--- config.mk ---
export PLATFORM = asap7
export DESIGN_NAME = ccd_scan_sequencer
export DESIGN_NICKNAME = d
export VERILOG_FILES = /design/src/rtl/ccd_scan_sequencer.sv
export SDC_FILE = /design/constraint.sdc
export NUM_CORES = 1
export LEC_CHECK = 0
export ABC_AREA = 1
export BUFFER_PORTS_ARGS = -buffer_cell BUFx2_ASAP7_75t_R
export CORE_MARGIN = 3
export CORE_UTILIZATION = 52
export CORNER = WC
export CTS_CLUSTER_SIZE = 10
export DETAILED_ROUTE_END_ITERATION = 8
export GPL_TIMING_DRIVEN = 0
export PLACE_DENSITY = 0.76
export SYNTH_ARGS = -nofsm -noshare
export SYNTH_HDL_FRONTEND = slang
export SYNTH_SLANG_ARGS = --single-unit
--- constraint.sdc ---
# times in ps, capacitances in fF
create_clock -name clk_i -period 1760 [get_ports clk_i]
set_input_delay 352 -clock clk_i [delete_from_list [all_inputs] [get_ports clk_i]]
set_output_delay 352 -clock clk_i [all_outputs]
set_load 2 [all_outputs]
--- src/rtl/ccd_scan_sequencer.sv ---
// Multi-line CCD scan scheduler: timed start pulses, progress/overrun/fault status.
// Define SCAN_OVERRUN_ABORT_EN to end the scan with err on the first overrun.
module ccd_scan_sequencer #(
  parameter int LINE_W      = 16,
  parameter int PERIOD_W    = 24,
  parameter int MIN_PERIOD  = 64,
  parameter int ACK_TIMEOUT = 15
) (
  input  logic                clk_i,
  input  logic                rst_i,
  input  logic                go_i,
  input  logic                abort_i,
  input  logic [LINE_W-1:0]   cfg_lines_i,
  input  logic [PERIOD_W-1:0] cfg_period_i,
  input  logic                cfg_mode_i,
  input  logic                ccd_busy_i,
  output logic                ccd_start_n_o,
  output logic                ccd_mode_o,
  output logic                busy_o,
  output logic                done_o,
  output logic [LINE_W-1:0]   line_cnt_o,
  output logic [7:0]          overrun_cnt_o,
  output logic                err_o,
  output logic                aborted_o
);

  localparam int AW = $clog2(ACK_TIMEOUT + 1);
  localparam logic [AW-1:0] ACK_LAST = AW'(ACK_TIMEOUT - 1);
  localparam logic [PERIOD_W-1:0] MINP = PERIOD_W'(MIN_PERIOD);

  typedef enum logic [2:0] {
    S_IDLE, S_TRIG, S_WACK, S_WDONE, S_WPER, S_DRAIN, S_FIN
  } state_e;

  state_e              state_q;
  logic [LINE_W-1:0]   lines_q, line_cnt_q, line_inc;
  logic [PERIOD_W-1:0] per_q, per_d, per_last, cnt_q, cnt_d;
  logic [AW-1:0]       ack_q;
  logic [7:0]          ovr_cnt_q, ovr_inc;
  logic                ovr_q, dcnt_q;
  logic                start_n_q, mode_q, busy_q, done_q;
  logic                err_q, aborted_q;
  logic                at_last, in_wait, ovr_hit, can_abort;

  always_comb begin
    per_d = cfg_period_i;
    if (cfg_period_i < MINP) per_d = MINP;
  end

  // cnt_q reads k in the k-th cycle after a trigger; it saturates at P-1
  assign per_last  = per_q - PERIOD_W'(1);
  assign at_last   = cnt_q == per_last;
  assign cnt_d     = at_last ? cnt_q : cnt_q + PERIOD_W'(1);
  assign line_inc  = line_cnt_q + LINE_W'(1);
  assign ovr_inc   = (ovr_cnt_q == 8'hff) ? ovr_cnt_q : ovr_cnt_q + 8'd1;
  assign in_wait   = state_q == S_WACK || state_q == S_WDONE;
  assign ovr_hit   = in_wait && at_last && !ovr_q && line_inc != lines_q;
  assign can_abort = in_wait || state_q == S_TRIG || state_q == S_WPER;

  always_ff @(posedge clk_i) begin
    if (rst_i) begin
      state_q    <= S_IDLE;
      lines_q    <= '0;
      per_q      <= MINP;
      cnt_q      <= '0;
      ack_q      <= '0;
      line_cnt_q <= '0;
      ovr_cnt_q  <= '0;
      ovr_q      <= 1'b0;
      dcnt_q     <= 1'b0;
      start_n_q  <= 1'b1;
      mode_q     <= 1'b0;
      busy_q     <= 1'b0;
      done_q     <= 1'b0;
      err_q      <= 1'b0;
      aborted_q  <= 1'b0;
    end else begin
      start_n_q <= 1'b1;
      done_q    <= 1'b0;
      if (state_q != S_IDLE && state_q != S_TRIG) cnt_q <= cnt_d;
      if (ovr_hit) begin
        ovr_q     <= 1'b1;
        ovr_cnt_q <= ovr_inc;
      end
      if (can_abort && abort_i) begin
        aborted_q <= 1'b1;
        dcnt_q    <= 1'b0;
        if (ccd_busy_i) begin
          state_q <= S_DRAIN;
        end else begin
          state_q <= S_FIN;
          done_q  <= 1'b1;
        end
`ifdef SCAN_OVERRUN_ABORT_EN
      end else if (ovr_hit) begin
        err_q <= 1'b1;
        if (ccd_busy_i) begin
          state_q <= S_DRAIN;
          dcnt_q  <= 1'b1;
        end else begin
          if (state_q == S_WDONE) line_cnt_q <= line_inc;
          state_q <= S_FIN;
          done_q  <= 1'b1;
        end
`endif
      end else begin
        unique case (state_q)
          S_IDLE: begin
            if (go_i && !abort_i) begin
              lines_q    <= cfg_lines_i;
              per_q      <= per_d;
              mode_q     <= cfg_mode_i;
              line_cnt_q <= '0;
              ovr_cnt_q  <= '0;
              err_q      <= 1'b0;
              aborted_q  <= 1'b0;
              busy_q     <= 1'b1;
              if (cfg_lines_i != '0) begin
                state_q   <= S_TRIG;
                start_n_q <= 1'b0;
              end else begin
                state_q <= S_FIN;
                done_q  <= 1'b1;
              end
            end
          end
          S_TRIG: begin
            cnt_q   <= PERIOD_W'(1);
            ack_q   <= '0;
            ovr_q   <= 1'b0;
            state_q <= S_WACK;
          end
          S_WACK: begin
            if (ccd_busy_i) begin
              state_q <= S_WDONE;
            end else if (ack_q == ACK_LAST) begin
              err_q   <= 1'b1;
              state_q <= S_FIN;
              done_q  <= 1'b1;
            end else begin
              ack_q <= ack_q + AW'(1);
            end
          end
          S_WDONE: begin
            if (!ccd_busy_i) begin
              line_cnt_q <= line_inc;
              if (line_inc == lines_q) begin
                state_q <= S_FIN;
                done_q  <= 1'b1;
              end else if (at_last) begin
                state_q   <= S_TRIG;
                start_n_q <= 1'b0;
              end else begin
                state_q <= S_WPER;
              end
            end
          end
          S_WPER: begin
            if (at_last) begin
              state_q   <= S_TRIG;
              start_n_q <= 1'b0;
            end
          end
          S_DRAIN: begin
            if (!ccd_busy_i) begin
              if (dcnt_q) line_cnt_q <= line_inc;
              state_q <= S_FIN;
              done_q  <= 1'b1;
            end
          end
          S_FIN: begin
            busy_q  <= 1'b0;
            state_q <= S_IDLE;
          end
          default: state_q <= S_IDLE;
        endcase
      end
    end
  end

  assign ccd_start_n_o = start_n_q;
  assign ccd_mode_o    = mode_q;
  assign busy_o        = busy_q;
  assign done_o        = done_q;
  assign line_cnt_o    = line_cnt_q;
  assign overrun_cnt_o = ovr_cnt_q;
  assign err_o         = err_q;
  assign aborted_o     = aborted_q;

endmodule
# Yosys cells after proc, flatten, opt, wreduce, memory -nomap -nowiden
# Cells that the tools add are included.
# totals
inputBits	46
ff_bits	102
out_inout_bits	30
word_cells	126
# op_classes
n_addsub	5
n_mux	53
magnitude_cmp	1
eq_ne	23
n_reduce_logical	28
bitwise_logic	2
# ops
op	count
2-to-1 mux 24 bit	5
2-to-1 mux 8 bit	5
2-to-1 mux 16 bit	2
case mux 16 bit (2 select lines)	1
2-to-1 mux 3 bit	10
adder 24 x 1 -> 24 bit, second input constant	1
== test 24 bit	1
< comparator 24 x 7 -> 1 bit, second input constant	1
subtractor 24 x 1 -> 24 bit, second input constant	1
2-to-1 mux 1 bit	21
case mux 3 bit (6 select lines)	1
adder 16 x 1 -> 16 bit, second input constant	1
== test 16 bit	1
inequality test 16 bit	1
nonzero test 16 bit	1
inequality test 2 bit, second input constant	5
AND reduction 5 bit	2
nonzero test 2 bit	5
== test 3 bit, second input constant	3
adder 8 x 1 -> 8 bit, second input constant	1
== test 8 bit, second input constant	1
2-to-1 mux 4 bit	2
case mux 4 bit (2 select lines)	1
== test 3 x 2 -> 1 bit, second input constant	2
other kinds (23)	37

# Depth between registers and ports, before layout
# Gate-level depths: netlist of the first run.
# logic_depth
word_depth	9
depth_mapped	17
depth_no_buf	16

# Least setup slack after synthesis of the first run
# Ideal clock, no wire load.
# synth_timing
kind	input port to flip-flop
start	input port abort_i
end	register line_cnt_q[15], in the netlist line_cnt_o[15]
t_required_ps	1731.9
path_buffers	1
path_slack_ps	1022.4
path_stages	10
setup_time_ps	28.1
arrival_ps	709.5
cell_sequence	INVx1 -> AND2x2 -> AND2x2 -> INVx1 -> AO21x1 -> OR3x1 -> NOR2x1 -> BUFx2 -> AO32x1 -> AND2x2
# synth_between
elab_chain_len	4
elab_cells_between_ends	6
classes_between	1 x eq/ne; 1 x bitwise; 4 x reduce/logical
# synth_rtl
item	line_no	text
from (decl)	12	input logic abort_i,
zero test 1 bit	109	if (go_i && !abort_i) begin
logical AND 1 bit	109	
inequality test 2 bit (no source line)	n/a	
AND reduction 6 bit (no source line) (*)	n/a	
to (signal assigned)	146	line_cnt_q <= line_inc;
to (signal assigned)	166	if (dcnt_q) line_cnt_q <= line_inc;
to (decl)	36	logic [LINE_W-1:0] lines_q, line_cnt_q, line_inc;
# Mark *: on every way between the ends. The rest lies on a longest branch, timed or not.
# A chain may end at the register's enable or synchronous reset.

# Worst setup path after layout of the first run
# Same ends and word-level chain as after synthesis.

==> flow_summary.ini, run 1 <==
[critical_path]
endpoint_kind = flop
start_kind = primary input
cp_data_arrival_time_ps = 822
path_class = in -> reg
cp_common_cell = AND2x2
cp_data_required_time_ps = 1841
slowest_stage = OR3x1
critPathMaxStageDelay_ps = 75
cp_cell_sequence = BUFx2 > INVx1 > AND2x2 > AND2x2 > INVx1 > AO21x1 > OR3x1 > NOR2x1 > BUFx2 > AO32x1 > AND2x2
path_max_fanout = 10

[global_route]
grt.overflow.total = 0
grt_max_degree = 19
grt_use_total_pct = 6.94
grt_pass1_wl_um = 3940
grt_pass1_vias = 7673

[synthesis]
ys_types = 38
synthArstFlopShare_pct = 0
yosys_warnings = 1
synth-seq-cells = 102
syn-num-nets = 1032
ys_seq_area_share_pct = 25.7
synth.avg_cell_area_um2 = 0.117
synth_ff_type = DFFHQNx1
syn_area_um2 = 116
synth_cells = 986

[place]
dp_hpwl_um = 2120
io_buffer_count = 74
dpl_worst_slack_ps = 909
routabilityCongestion = 0.598

[power_and_ir_drop]
p_leak_nw = 1590
power.density_nw_per_um2 = 1650
ir_drop_mv = 0.576

[timing]
fin_crit_sh_pct = 42.1
tightestPinTransition_ps = 146
fin_worst_skew_ps = 9.74
fin_tns_setup_ps = 0
relSlewSlack_pct = 54.3
rsz0062_at_grt = false
finalSetupViolCount = 0
setup_ws_ps = 1019
final_max_slew_viol_count = 0
period_minus_slack_ps = 741
max_clock_freq_ghz = 1.35
hold_viol = 0

[flow_run]
maxCapViolCount = 0

[layout]
final_nets = 1117
diodes = 0
layout_common_cells = INVx1 (161), NOR2x1 (115), BUFx2 (102), DFFHQNx1 (102), NAND2x1 (92)
area_growth_pct = 9.41
final_common_cell = INVx1
drive_gt1_share_pct = 26.8
n_fill_cell = 1173

[clocking]
clock-sinks = 102
cts_resized = 0
worstSkewPairLatency_ps = 102
htree_levels = 3
cts_tree = built
cts_setup_buffers = 0
cts_buffer_depth = 2
cts_made_buffers = 9
ctsHoldBuffers = 0
root_buffer = BUFx4
path_clk_slew_ps = 48

[status]
outcome = finished clean

[floorplan]
die_w_um = 20.9
die_h_um = 20.9
design.portCount = 76
row_count = 54
dieArea_um2 = 438
core_um2 = 217
start_util_pct = 53.5

[drt]
antenna_left = 0
dr.pass1.iters = 4
drt_iter0_markers = 173
via_count = 8368
via_per_inst = 7.07
wl_um = 2550
wl_per_cell_um = 2.15
drc = 0

[worst_hold_path]
worstHoldPathType = reg -> reg
logic make-up (layout without fill, tap and decap cells):
group           count (synthesis)  count (layout)  synth area share, %
xor+xnor                       56              56                 7.76
simple gates                  424             424                 37.4
buf+inv                       198             287                 8.56
compound gates                206             206                 20.6
flops                         102             102                 25.7
power breakdown:
part / total (W) / internal, W / switching (W) / leakage, nW
sequential: 0.0000665 / 0.0000624 / 0.00000375 / 263
clock: 0.0000339 / 0.0000136 / 0.0000203 / 35.0
combinational: 0.000109 / 0.0000431 / 0.0000648 / 1290
total: 0.000210 / 0.000119 / 0.0000888 / 1590
through the flow:
| step | hold WS, ps | std cells | utilization [%] | area [um^2] | power [W] |
|---|---|---|---|---|---|
| final | 93.9 | 1183 | 58.5 | 127 | 0.000210 |
| after global routing | 94.9 | 1183 | 58.5 | 127 | 0.000217 |
| after CTS | 92.7 | 1183 | 58.5 | 127 | 0.000210 |
| after detailed placement | 92.8 | 1168 | 57.5 | 124 | 0.000178 |
| after global placement | 92.4 | 1168 | 57.5 | 124 | 0.000177 |
| after floorplan | 83.5 | 986 | - | 116 | 0.000163 |
cell usage after synthesis, types with 3 or more instances:
cell type | count | share of area [%]
OA21x2 | 20 | 1.8
OA211x2 | 3 | 0.30
BUFx3 | 3 | 0.23
NAND3x1 | 38 | 5.3
AO21x1 | 29 | 2.2
AO22x1 | 43 | 4.9
OR3x1 | 16 | 1.2
OR4x1 | 8 | 0.70
AOI21x1 | 46 | 4.6
DFFHQNx1 | 102 | 26
NAND2x2 | 16 | 2.0
AO32x1 | 14 | 1.4
BUFx2 | 28 | 1.8
AND2x2 | 50 | 3.8
OR2x2 | 3 | 0.23
INVx1 | 161 | 6.1
OAI21x1 | 45 | 4.5
NOR2x1 | 115 | 8.7
NOR3x1 | 14 | 1.9
NAND2x1 | 92 | 6.9
XNOR2x2 | 7 | 0.97
XOR2x2 | 48 | 6.6
AND3x1 | 47 | 3.5
AND4x1 | 6 | 0.53
AND5x1 | 3 | 0.30
NOR2x2 | 10 | 1.3
AOI211x1 | 3 | 0.45
registers in the layout (all words and copies together) (netlist names):
name / flops
per_q: 24
ack_q: 4
ccd_mode_o: 1
state_q: 3
ovr_q: 1
cnt_q: 24
overrun_cnt_o: 8
busy_o: 1
aborted_o: 1
err_o: 1
line_cnt_o: 16
done_o: 1
lines_q: 16
ccd_start_n_o: 1
critical path: cells and delay by family:
family                 cells  cell delay [ps]
AND/OR/NAND/NOR            5              245
buffers and inverters      4              139
AO/OA/AOI/OAI              2               81
final timing paths:
check / start / end / slack, ps / cells after the start
max: abort_i / line_cnt_o[15] / 1019 / 11
max reg2reg: per_q[5] / cnt_q[18] / 1045 / 13
min: cnt_q[20] / cnt_q[20] / 94 / 1
min reg2reg: cnt_q[20] / cnt_q[20] / 94 / 1
final cells by class:
type                    count  area, um^2  share of cell area, %
plain buffers              33        2.60                   2.05
clock buffers              10        1.36                   1.07
clock inverters             5        1.01                  0.794
inverters                 165        7.32                   5.77
multi-input cells         686        76.2                   60.1
flip-flops and latches    102        29.7                   23.5
well taps                 108        3.15                   2.48
repair buffers             74        5.39                   4.26
metal layers:
metal / GRT usage [%] / wire length (um) / vias up
M7: 0 / 0 / -
M3: 12.4 / 1100 / 435
M5: 1.42 / 65 / 0
M6: 0 / 0 / 0
M4: 3.69 / 329 / 48
M1: - / - / 3376
M2: 16.4 / 1050 / 4509
Power figures use the tool's default switching activity.
==> run 2: changes to the inputs <==
--- a/config.mk
+++ b/config.mk
@@ -5,7 +5,7 @@
 export SDC_FILE = /design/constraint.sdc
 export NUM_CORES = 1
 export LEC_CHECK = 0
-export ABC_AREA = 1
+export ABC_AREA = 0
 export BUFFER_PORTS_ARGS = -buffer_cell BUFx2_ASAP7_75t_R
 export CORE_MARGIN = 3
 export CORE_UTILIZATION = 52
@@ -13,7 +13,7 @@
 export CTS_CLUSTER_SIZE = 10
 export DETAILED_ROUTE_END_ITERATION = 8
 export GPL_TIMING_DRIVEN = 0
-export PLACE_DENSITY = 0.76
+export PLACE_DENSITY = 0.79
 export SYNTH_ARGS = -nofsm -noshare
 export SYNTH_HDL_FRONTEND = slang
 export SYNTH_SLANG_ARGS = --single-unit
==> constraint.sdc (replaced) <==
# times in ps, capacitances in fF
create_clock -name clk_i -period 602 [get_ports clk_i]
set_input_delay 120.4 -clock clk_i [delete_from_list [all_inputs] [get_ports clk_i]]
set_output_delay 120.4 -clock clk_i [all_outputs]
set_load 2 [all_outputs]
==> run 2 against run 1 <==
Effect of this change:
- the flow now finishes with violations (setup timing)
- via count is 13% lower
- synthesized cell count is 25% lower
- clock skew down 1.5 ps
- global-route usage grew 0.16 points
- sequential share of layout area rose by 4.2 points
- hold slack got worse by 37 ps
- sequential cell count unchanged
- first-iteration DRC count up 23%
==> flow_summary.ini, run 2 <==
[layout]
diodes = 0
final_common_cell = BUFx2
final_nets = 918
final_util_pct = 62.5
drive_gt1_share_pct = 46.9
top_regs = cnt_q: 24 flops, per_q: 24 flops
layout_common_cells = BUFx2 (184), DFFHQNx1 (102), INVx1 (60)
area_growth_pct = 16.0

[clocking]
worstSkewPairLatency_ps = 101
cts_tree = built
clock-sinks = 102
path_clk_slew_ps = 47
cts_buffer_depth = 2
htree_levels = 3
cts_made_buffers = 9
root_buffer = BUFx4

[synthesis]
syn_area_um2 = 92.8
syn-num-nets = 787
synth.avg_cell_area_um2 = 0.125
synth_most_common_cell = DFFHQNx1
synth_commonest_cells = DFFHQNx1 (102), BUFx2 (80), INVx1 (60)
synth_ff_type = DFFHQNx1
synthArstFlopShare_pct = 0
ys_types = 35
yosysTopAreaCell = DFFHQNx1
netlist.area_leader.share_pct = 32.1
yosys_warnings = 1
synth-seq-cells = 102
synth_cells = 741
ys_seq_area_share_pct = 32.1
synth_area_leaders = DFFHQNx1 (32%), XNOR2x2 (8.6%), BUFx2 (6.3%)

[power_and_ir_drop]
power.density_nw_per_um2 = 5010
pwr-share-seq_pct = 38.1
p_clk_share_pct = 17.6
ir_drop_mv = 1.55
internal-power_w = 0.000357
pwr-share-comb_pct = 44.3
p_sw_w = 0.000180
switching_share_pct = 33.4
p_leak_nw = 1490
fin_total_pwr_w = 0.000539

[timing]
hold_viol = 0
final_max_slew_viol_count = 0
rsz0062_at_grt = true
fin_worst_skew_ps = 8.20
fin_crit_sh_pct = 121
relSlewSlack_pct = 66.1
max_clock_freq_ghz = 1.38
tightestPinTransition_ps = 109
setup_ws_ps = -123
finalSetupViolCount = 38
period_minus_slack_ps = 725

[status]
outcome = complete, but fails checks
violations = setup timing

[critical_path]
path_class = reg -> reg
endpoint_kind = flop
start_kind = flop
cp_cell_sequence = BUFx3 > BUFx6f > XNOR2x2 > XNOR2x2 > AO21x1 > OR5x1 > OR5x1 > OR2x2 > OR5x1 > BUFx6f > OAI21x1 > AND3x2
cp_data_required_time_ps = 683
path_max_fanout = 10
slowest_stage = DFFHQNx1
cp_common_cell = OR5x1
cp_data_arrival_time_ps = 806
critPathMaxStageDelay_ps = 101

[place]
dp_hpwl_um = 1680
dpl_worst_slack_ps = -182
routabilityCongestion = 0.612
io_buffer_count = 75

[global_route]
grt_max_degree = 17
grt.overflow.total = 0
grt_pass1_wl_um = 3400
grt_pass1_vias = 6684
grt_use_total_pct = 7.10

[drt]
wl_um = 2200
dr.pass1.iters = 4
wl_m4_um = 279
drt_iter0_markers = 212
m2_length_um = 812
via_count = 7271
antenna_left = 0
routed-wl-m3_um = 1010
via_per_inst = 7.47
wl_per_cell_um = 2.26
drc = 0

[floorplan]
core_um2 = 172
design.portCount = 76
die_w_um = 19.4
die_h_um = 19.4
dieArea_um2 = 375
row_count = 48
start_util_pct = 53.9

[worst_hold_path]
worstHoldPathType = in -> reg

[flow_run]
maxCapViolCount = 0
## run 2: cell count changes in the layout (fill, tap and decap cells not counted), moves of 37 or more
cell / previous run / this run
AO22x1: 43 / 0
INVx1: 161 / 60
OA211x2: 3 / 45
XNOR2x2: 7 / 50
BUFx2: 102 / 184
XOR2x2: 48 / 11
NOR2x1: 115 / 22
NAND2x1: 92 / 55
## run 2: power groups by stage
stage	Sequential (W)	Clock [W]	Combinational (W)
finish	0.000205	0.0000947	0.000239
global route	0.000206	0.000100	0.000248
global placement	0.000216	0	0.000213
floorplan	0.000212	0	0.000188
CTS	0.000205	0.0000951	0.000234
detailed placement	0.000216	0	0.000216
## run 2: kinds of logic (layout without fill, tap and decap cells)
logic type | Yosys count | after routing | synth area share (%)
AO/OA/AOI/OAI | 154 | 154 | 19.0
XOR/XNOR | 63 | 63 | 10.9
buffers and inverters | 145 | 281 | 9.62
flip-flops | 102 | 102 | 32.1
AND/OR/NAND/NOR | 277 | 277 | 28.4
## run 2: cell type report
class                           count  area (um^2)
Buffer                             83         6.56
Clock buffer                       12         1.55
Clock inverter                      4        0.321
Fill cell                         880         64.6
Inverter                           60         2.62
Multi-Input combinational cell    494         54.8
Sequential cell                   102         29.7
Tap cell                           96         2.80
Timing Repair Buffer              122         9.23
## run 2: metal layers
| layer | up-vias | part of all wire (%) | GRT usage (%) |
|---|---|---|---|
| M7 | - | 0 | 0 |
| M6 | 0 | 0 | 0 |
| M5 | 0 | 4.3 | 2.50 |
| M4 | 76 | 13 | 2.93 |
| M3 | 487 | 46 | 13.3 |
| M2 | 3892 | 37 | 15.8 |
| M1 | 2816 | - | - |
## run 2: worst max-delay path, delay by kind of cell (launching register included)
kind	cells	cell delay (ps)
buffers and inverters	3	118
flip-flops	1	101
AO/OA/AOI/OAI	2	55
XOR/XNOR	2	95
AND/OR/NAND/NOR	5	335
## run 2: timing repair
item | CTS | global route
hold buffers | 0 | 0
pin swaps | 17 | 9
resized for setup | 14 | 8
setup buffers | 44 | 3
endpoints found under the setup margin | 38 | 38
endpoints found under the hold margin | 0 | 0
## run 2: stage by stage
stage,TNS (ps),cells,cell area (um^2),hold WS (ps)
2_1_floorplan,-1661,741,93.3,76.0
3_3_place_gp,-3520,912,102,79.4
3_5_place_dp,-3776,912,102,81.9
4_1_cts,-2969,971,107,53.1
5_1_grt,-3918,973,108,47.8
6_report,-3456,973,108,56.5
## run 2: path summary, 6_finish.rpt
| kind | from | to | slack [ps] | cells past startpoint |
|---|---|---|---|---|
| setup / recovery | per_q[3] | overrun_cnt_o[1] | -123 | 12 |
| hold / removal | cfg_period_i[6] | per_q[6] | 57 | 3 |
| setup reg to reg | per_q[3] | overrun_cnt_o[1] | -123 | 12 |
| hold reg to reg | ovr_q | ovr_q | 82 | 1 |
==> run 3: changes to the inputs <==
==> constraint.sdc (replaced) <==
# times in ps, capacitances in fF
create_clock -name clk_i -period 602 [get_ports clk_i]
set_input_delay 30.1 -clock clk_i [delete_from_list [all_inputs] [get_ports clk_i]]
set_output_delay 30.1 -clock clk_i [all_outputs]
set_load 2 [all_outputs]
==> run 3 against run 2 <==
Effect of this change:
- the run still ends with setup timing unresolved
- setup slack improved by 2.7 ps
- register-to-register slack improved by 3 ps
- clock-buffer cell count did not move
- clock power barely moved
- first-iteration DRC count rose by 6.6%
- core utilization rose by 1.7 points
- wire length rose by 2.2%
- critical endpoint unchanged
- largest cell class unchanged
- largest power group unchanged
==> flow_summary.ini, run 3 (synthesis results as in run 2) <==
[critical_path]
cp_cell_sequence = BUFx3 > BUFx6f > XNOR2x2 > XNOR2x2 > AO21x1 > OR5x1 > OR5x1 > OR2x2 > OR5x1 > BUFx6f > OAI21x1 > AND3x2
critical_path.top_delay_family = simple AND/OR/NAND/NOR gates
endpoint_kind = flop
start_kind = flop
path_buf_inv = 3
cp_data_arrival_time_ps = 803
cp_data_required_time_ps = 683
cp_common_cell = OR5x1
crit_path_start = per_q[3]
path_max_fanout = 10
critPathMaxStageDelay_ps = 101
path_class = reg -> reg
worstReg2RegStart = per_q[3]
slowest_stage = DFFHQNx1

[timing]
rsz0062_at_grt = true
finalSetupViolCount = 38
max_clock_freq_ghz = 1.38
hold_viol = 0
fin_worst_skew_ps = 8.52
fin_crit_sh_pct = 120
relSlewSlack_pct = 66.7
period_minus_slack_ps = 723
final_max_slew_viol_count = 0
setup_ws_ps = -121
tightestPinTransition_ps = 107

[place]
io_buffer_count = 75
placed_cells = 912
routabilityCongestion = 0.612
dpl_worst_slack_ps = -182
dp_hpwl_um = 1680

[layout]
drive_gt1_share_pct = 49.1
diodes = 0
finalNonFillerCells = 1012
area_growth_pct = 19.1
layout_common_cells = BUFx2 (223), DFFHQNx1 (102), INVx1 (60)
final_common_cell = BUFx2
top_regs = cnt_q: 24 flops, per_q: 24 flops
final_nets = 957

[power_and_ir_drop]
p_leak_nw = 1530
power.density_nw_per_um2 = 4910
p_clk_share_pct = 17.4
pwr-share-seq_pct = 37.9
pwr-share-comb_pct = 44.7
internal-power_w = 0.000360
ir_drop_mv = 1.62
switching_share_pct = 33.4
p_sw_w = 0.000181

[global_route]
grt_pass1_vias = 6788
grt.overflow.total = 0
grt_pass1_wl_um = 3450
grt_use_total_pct = 7.17
grt_max_degree = 17

[status]
violations = setup timing
outcome = complete, but fails checks

[floorplan]
design.portCount = 76
die_w_um = 19.4
dieArea_um2 = 375
start_util_pct = 53.9
die_h_um = 19.4
row_count = 48
core_um2 = 172

[drt]
via_count = 7545
wl_um = 2250
dr.pass1.iters = 4
via_per_inst = 7.46
drt_iter0_markers = 226
antenna_left = 0
drc = 0
wl_per_cell_um = 2.22

[clocking]
cts_tree = built
worstSkewPairLatency_ps = 101
clock-sinks = 102
root_buffer = BUFx4
path_clk_slew_ps = 45
htree_levels = 3
cts_buffer_depth = 2
cts_made_buffers = 9

[flow_run]
maxCapViolCount = 0

[worst_hold_path]
worstHoldPathType = in -> reg
min_from = cfg_lines_i[1]
-- run 3: power groups by stage --
stage / combinational [W] / sequential [W] / clock, W
6_report: 0.000242 / 0.000205 / 0.0000946
5_1_grt: 0.000251 / 0.000206 / 0.000100
4_1_cts: 0.000236 / 0.000205 / 0.0000951
3_5_place_dp: 0.000216 / 0.000216 / 0
3_3_place_gp: 0.000213 / 0.000216 / 0
2_1_floorplan: 0.000188 / 0.000212 / 0
-- run 3: final timing paths --
path	cells after the start	end	slack [ps]
hold / removal	3	lines_q[1]	7
setup / recovery	12	overrun_cnt_o[1]	-121
setup reg to reg	12	overrun_cnt_o[1]	-121
hold reg to reg	1	ovr_q	82
-- run 3: metrics by stage --
step | total power (W) | setup TNS, ps | hold WS, ps | util (%) | cell area, um^2
finish | 0.000542 | -3399 | 6.57 | 64.1 | 110
global route | 0.000558 | -3917 | 0.896 | 64.1 | 110
CTS | 0.000536 | -2969 | 0.335 | 63.1 | 109
detailed placement | 0.000432 | -3776 | 80.3 | 59.0 | 102
global placement | 0.000429 | -3520 | 79.4 | 59.0 | 102
floorplan | 0.000400 | -1661 | 39.3 | - | 93.3
-- run 3: cell type report --
class,count,area [um^2]
fillers,864,61.7
multi-input cells,494,54.8
flip-flops and latches,102,29.7
repair buffers,161,12.1
plain buffers,83,6.56
well taps,96,2.80
inverters,60,2.62
clock buffers,12,1.55
clock inverters,4,0.321
-- run 3: tightest hold or removal path, delay by kind of cell --
family	cells	cell delay (ps)
AOI/OAI and AO/OA	1	47
buffers and inverters	2	55
-- run 3: repair_timing --
item                       in CTS  in global routing
setup endpoints to repair      38                 38
hold endpoints to repair       22                 19
pin swaps                      17                  9
gates resized for setup        14                  8
setup buffers                  44                  3
hold buffers                   20                 19
-- run 3: layer usage --
metal	wire [um]	up-vias	part of all wire [%]	global-route usage [%]
M1	-	2894	-	-
M2	812	4049	36	15.9
M3	1060	530	47	13.6
M4	291	70	13	3.02
M5	89	2	4.0	2.41
M6	0	0	0	0
M7	0	-	0	0
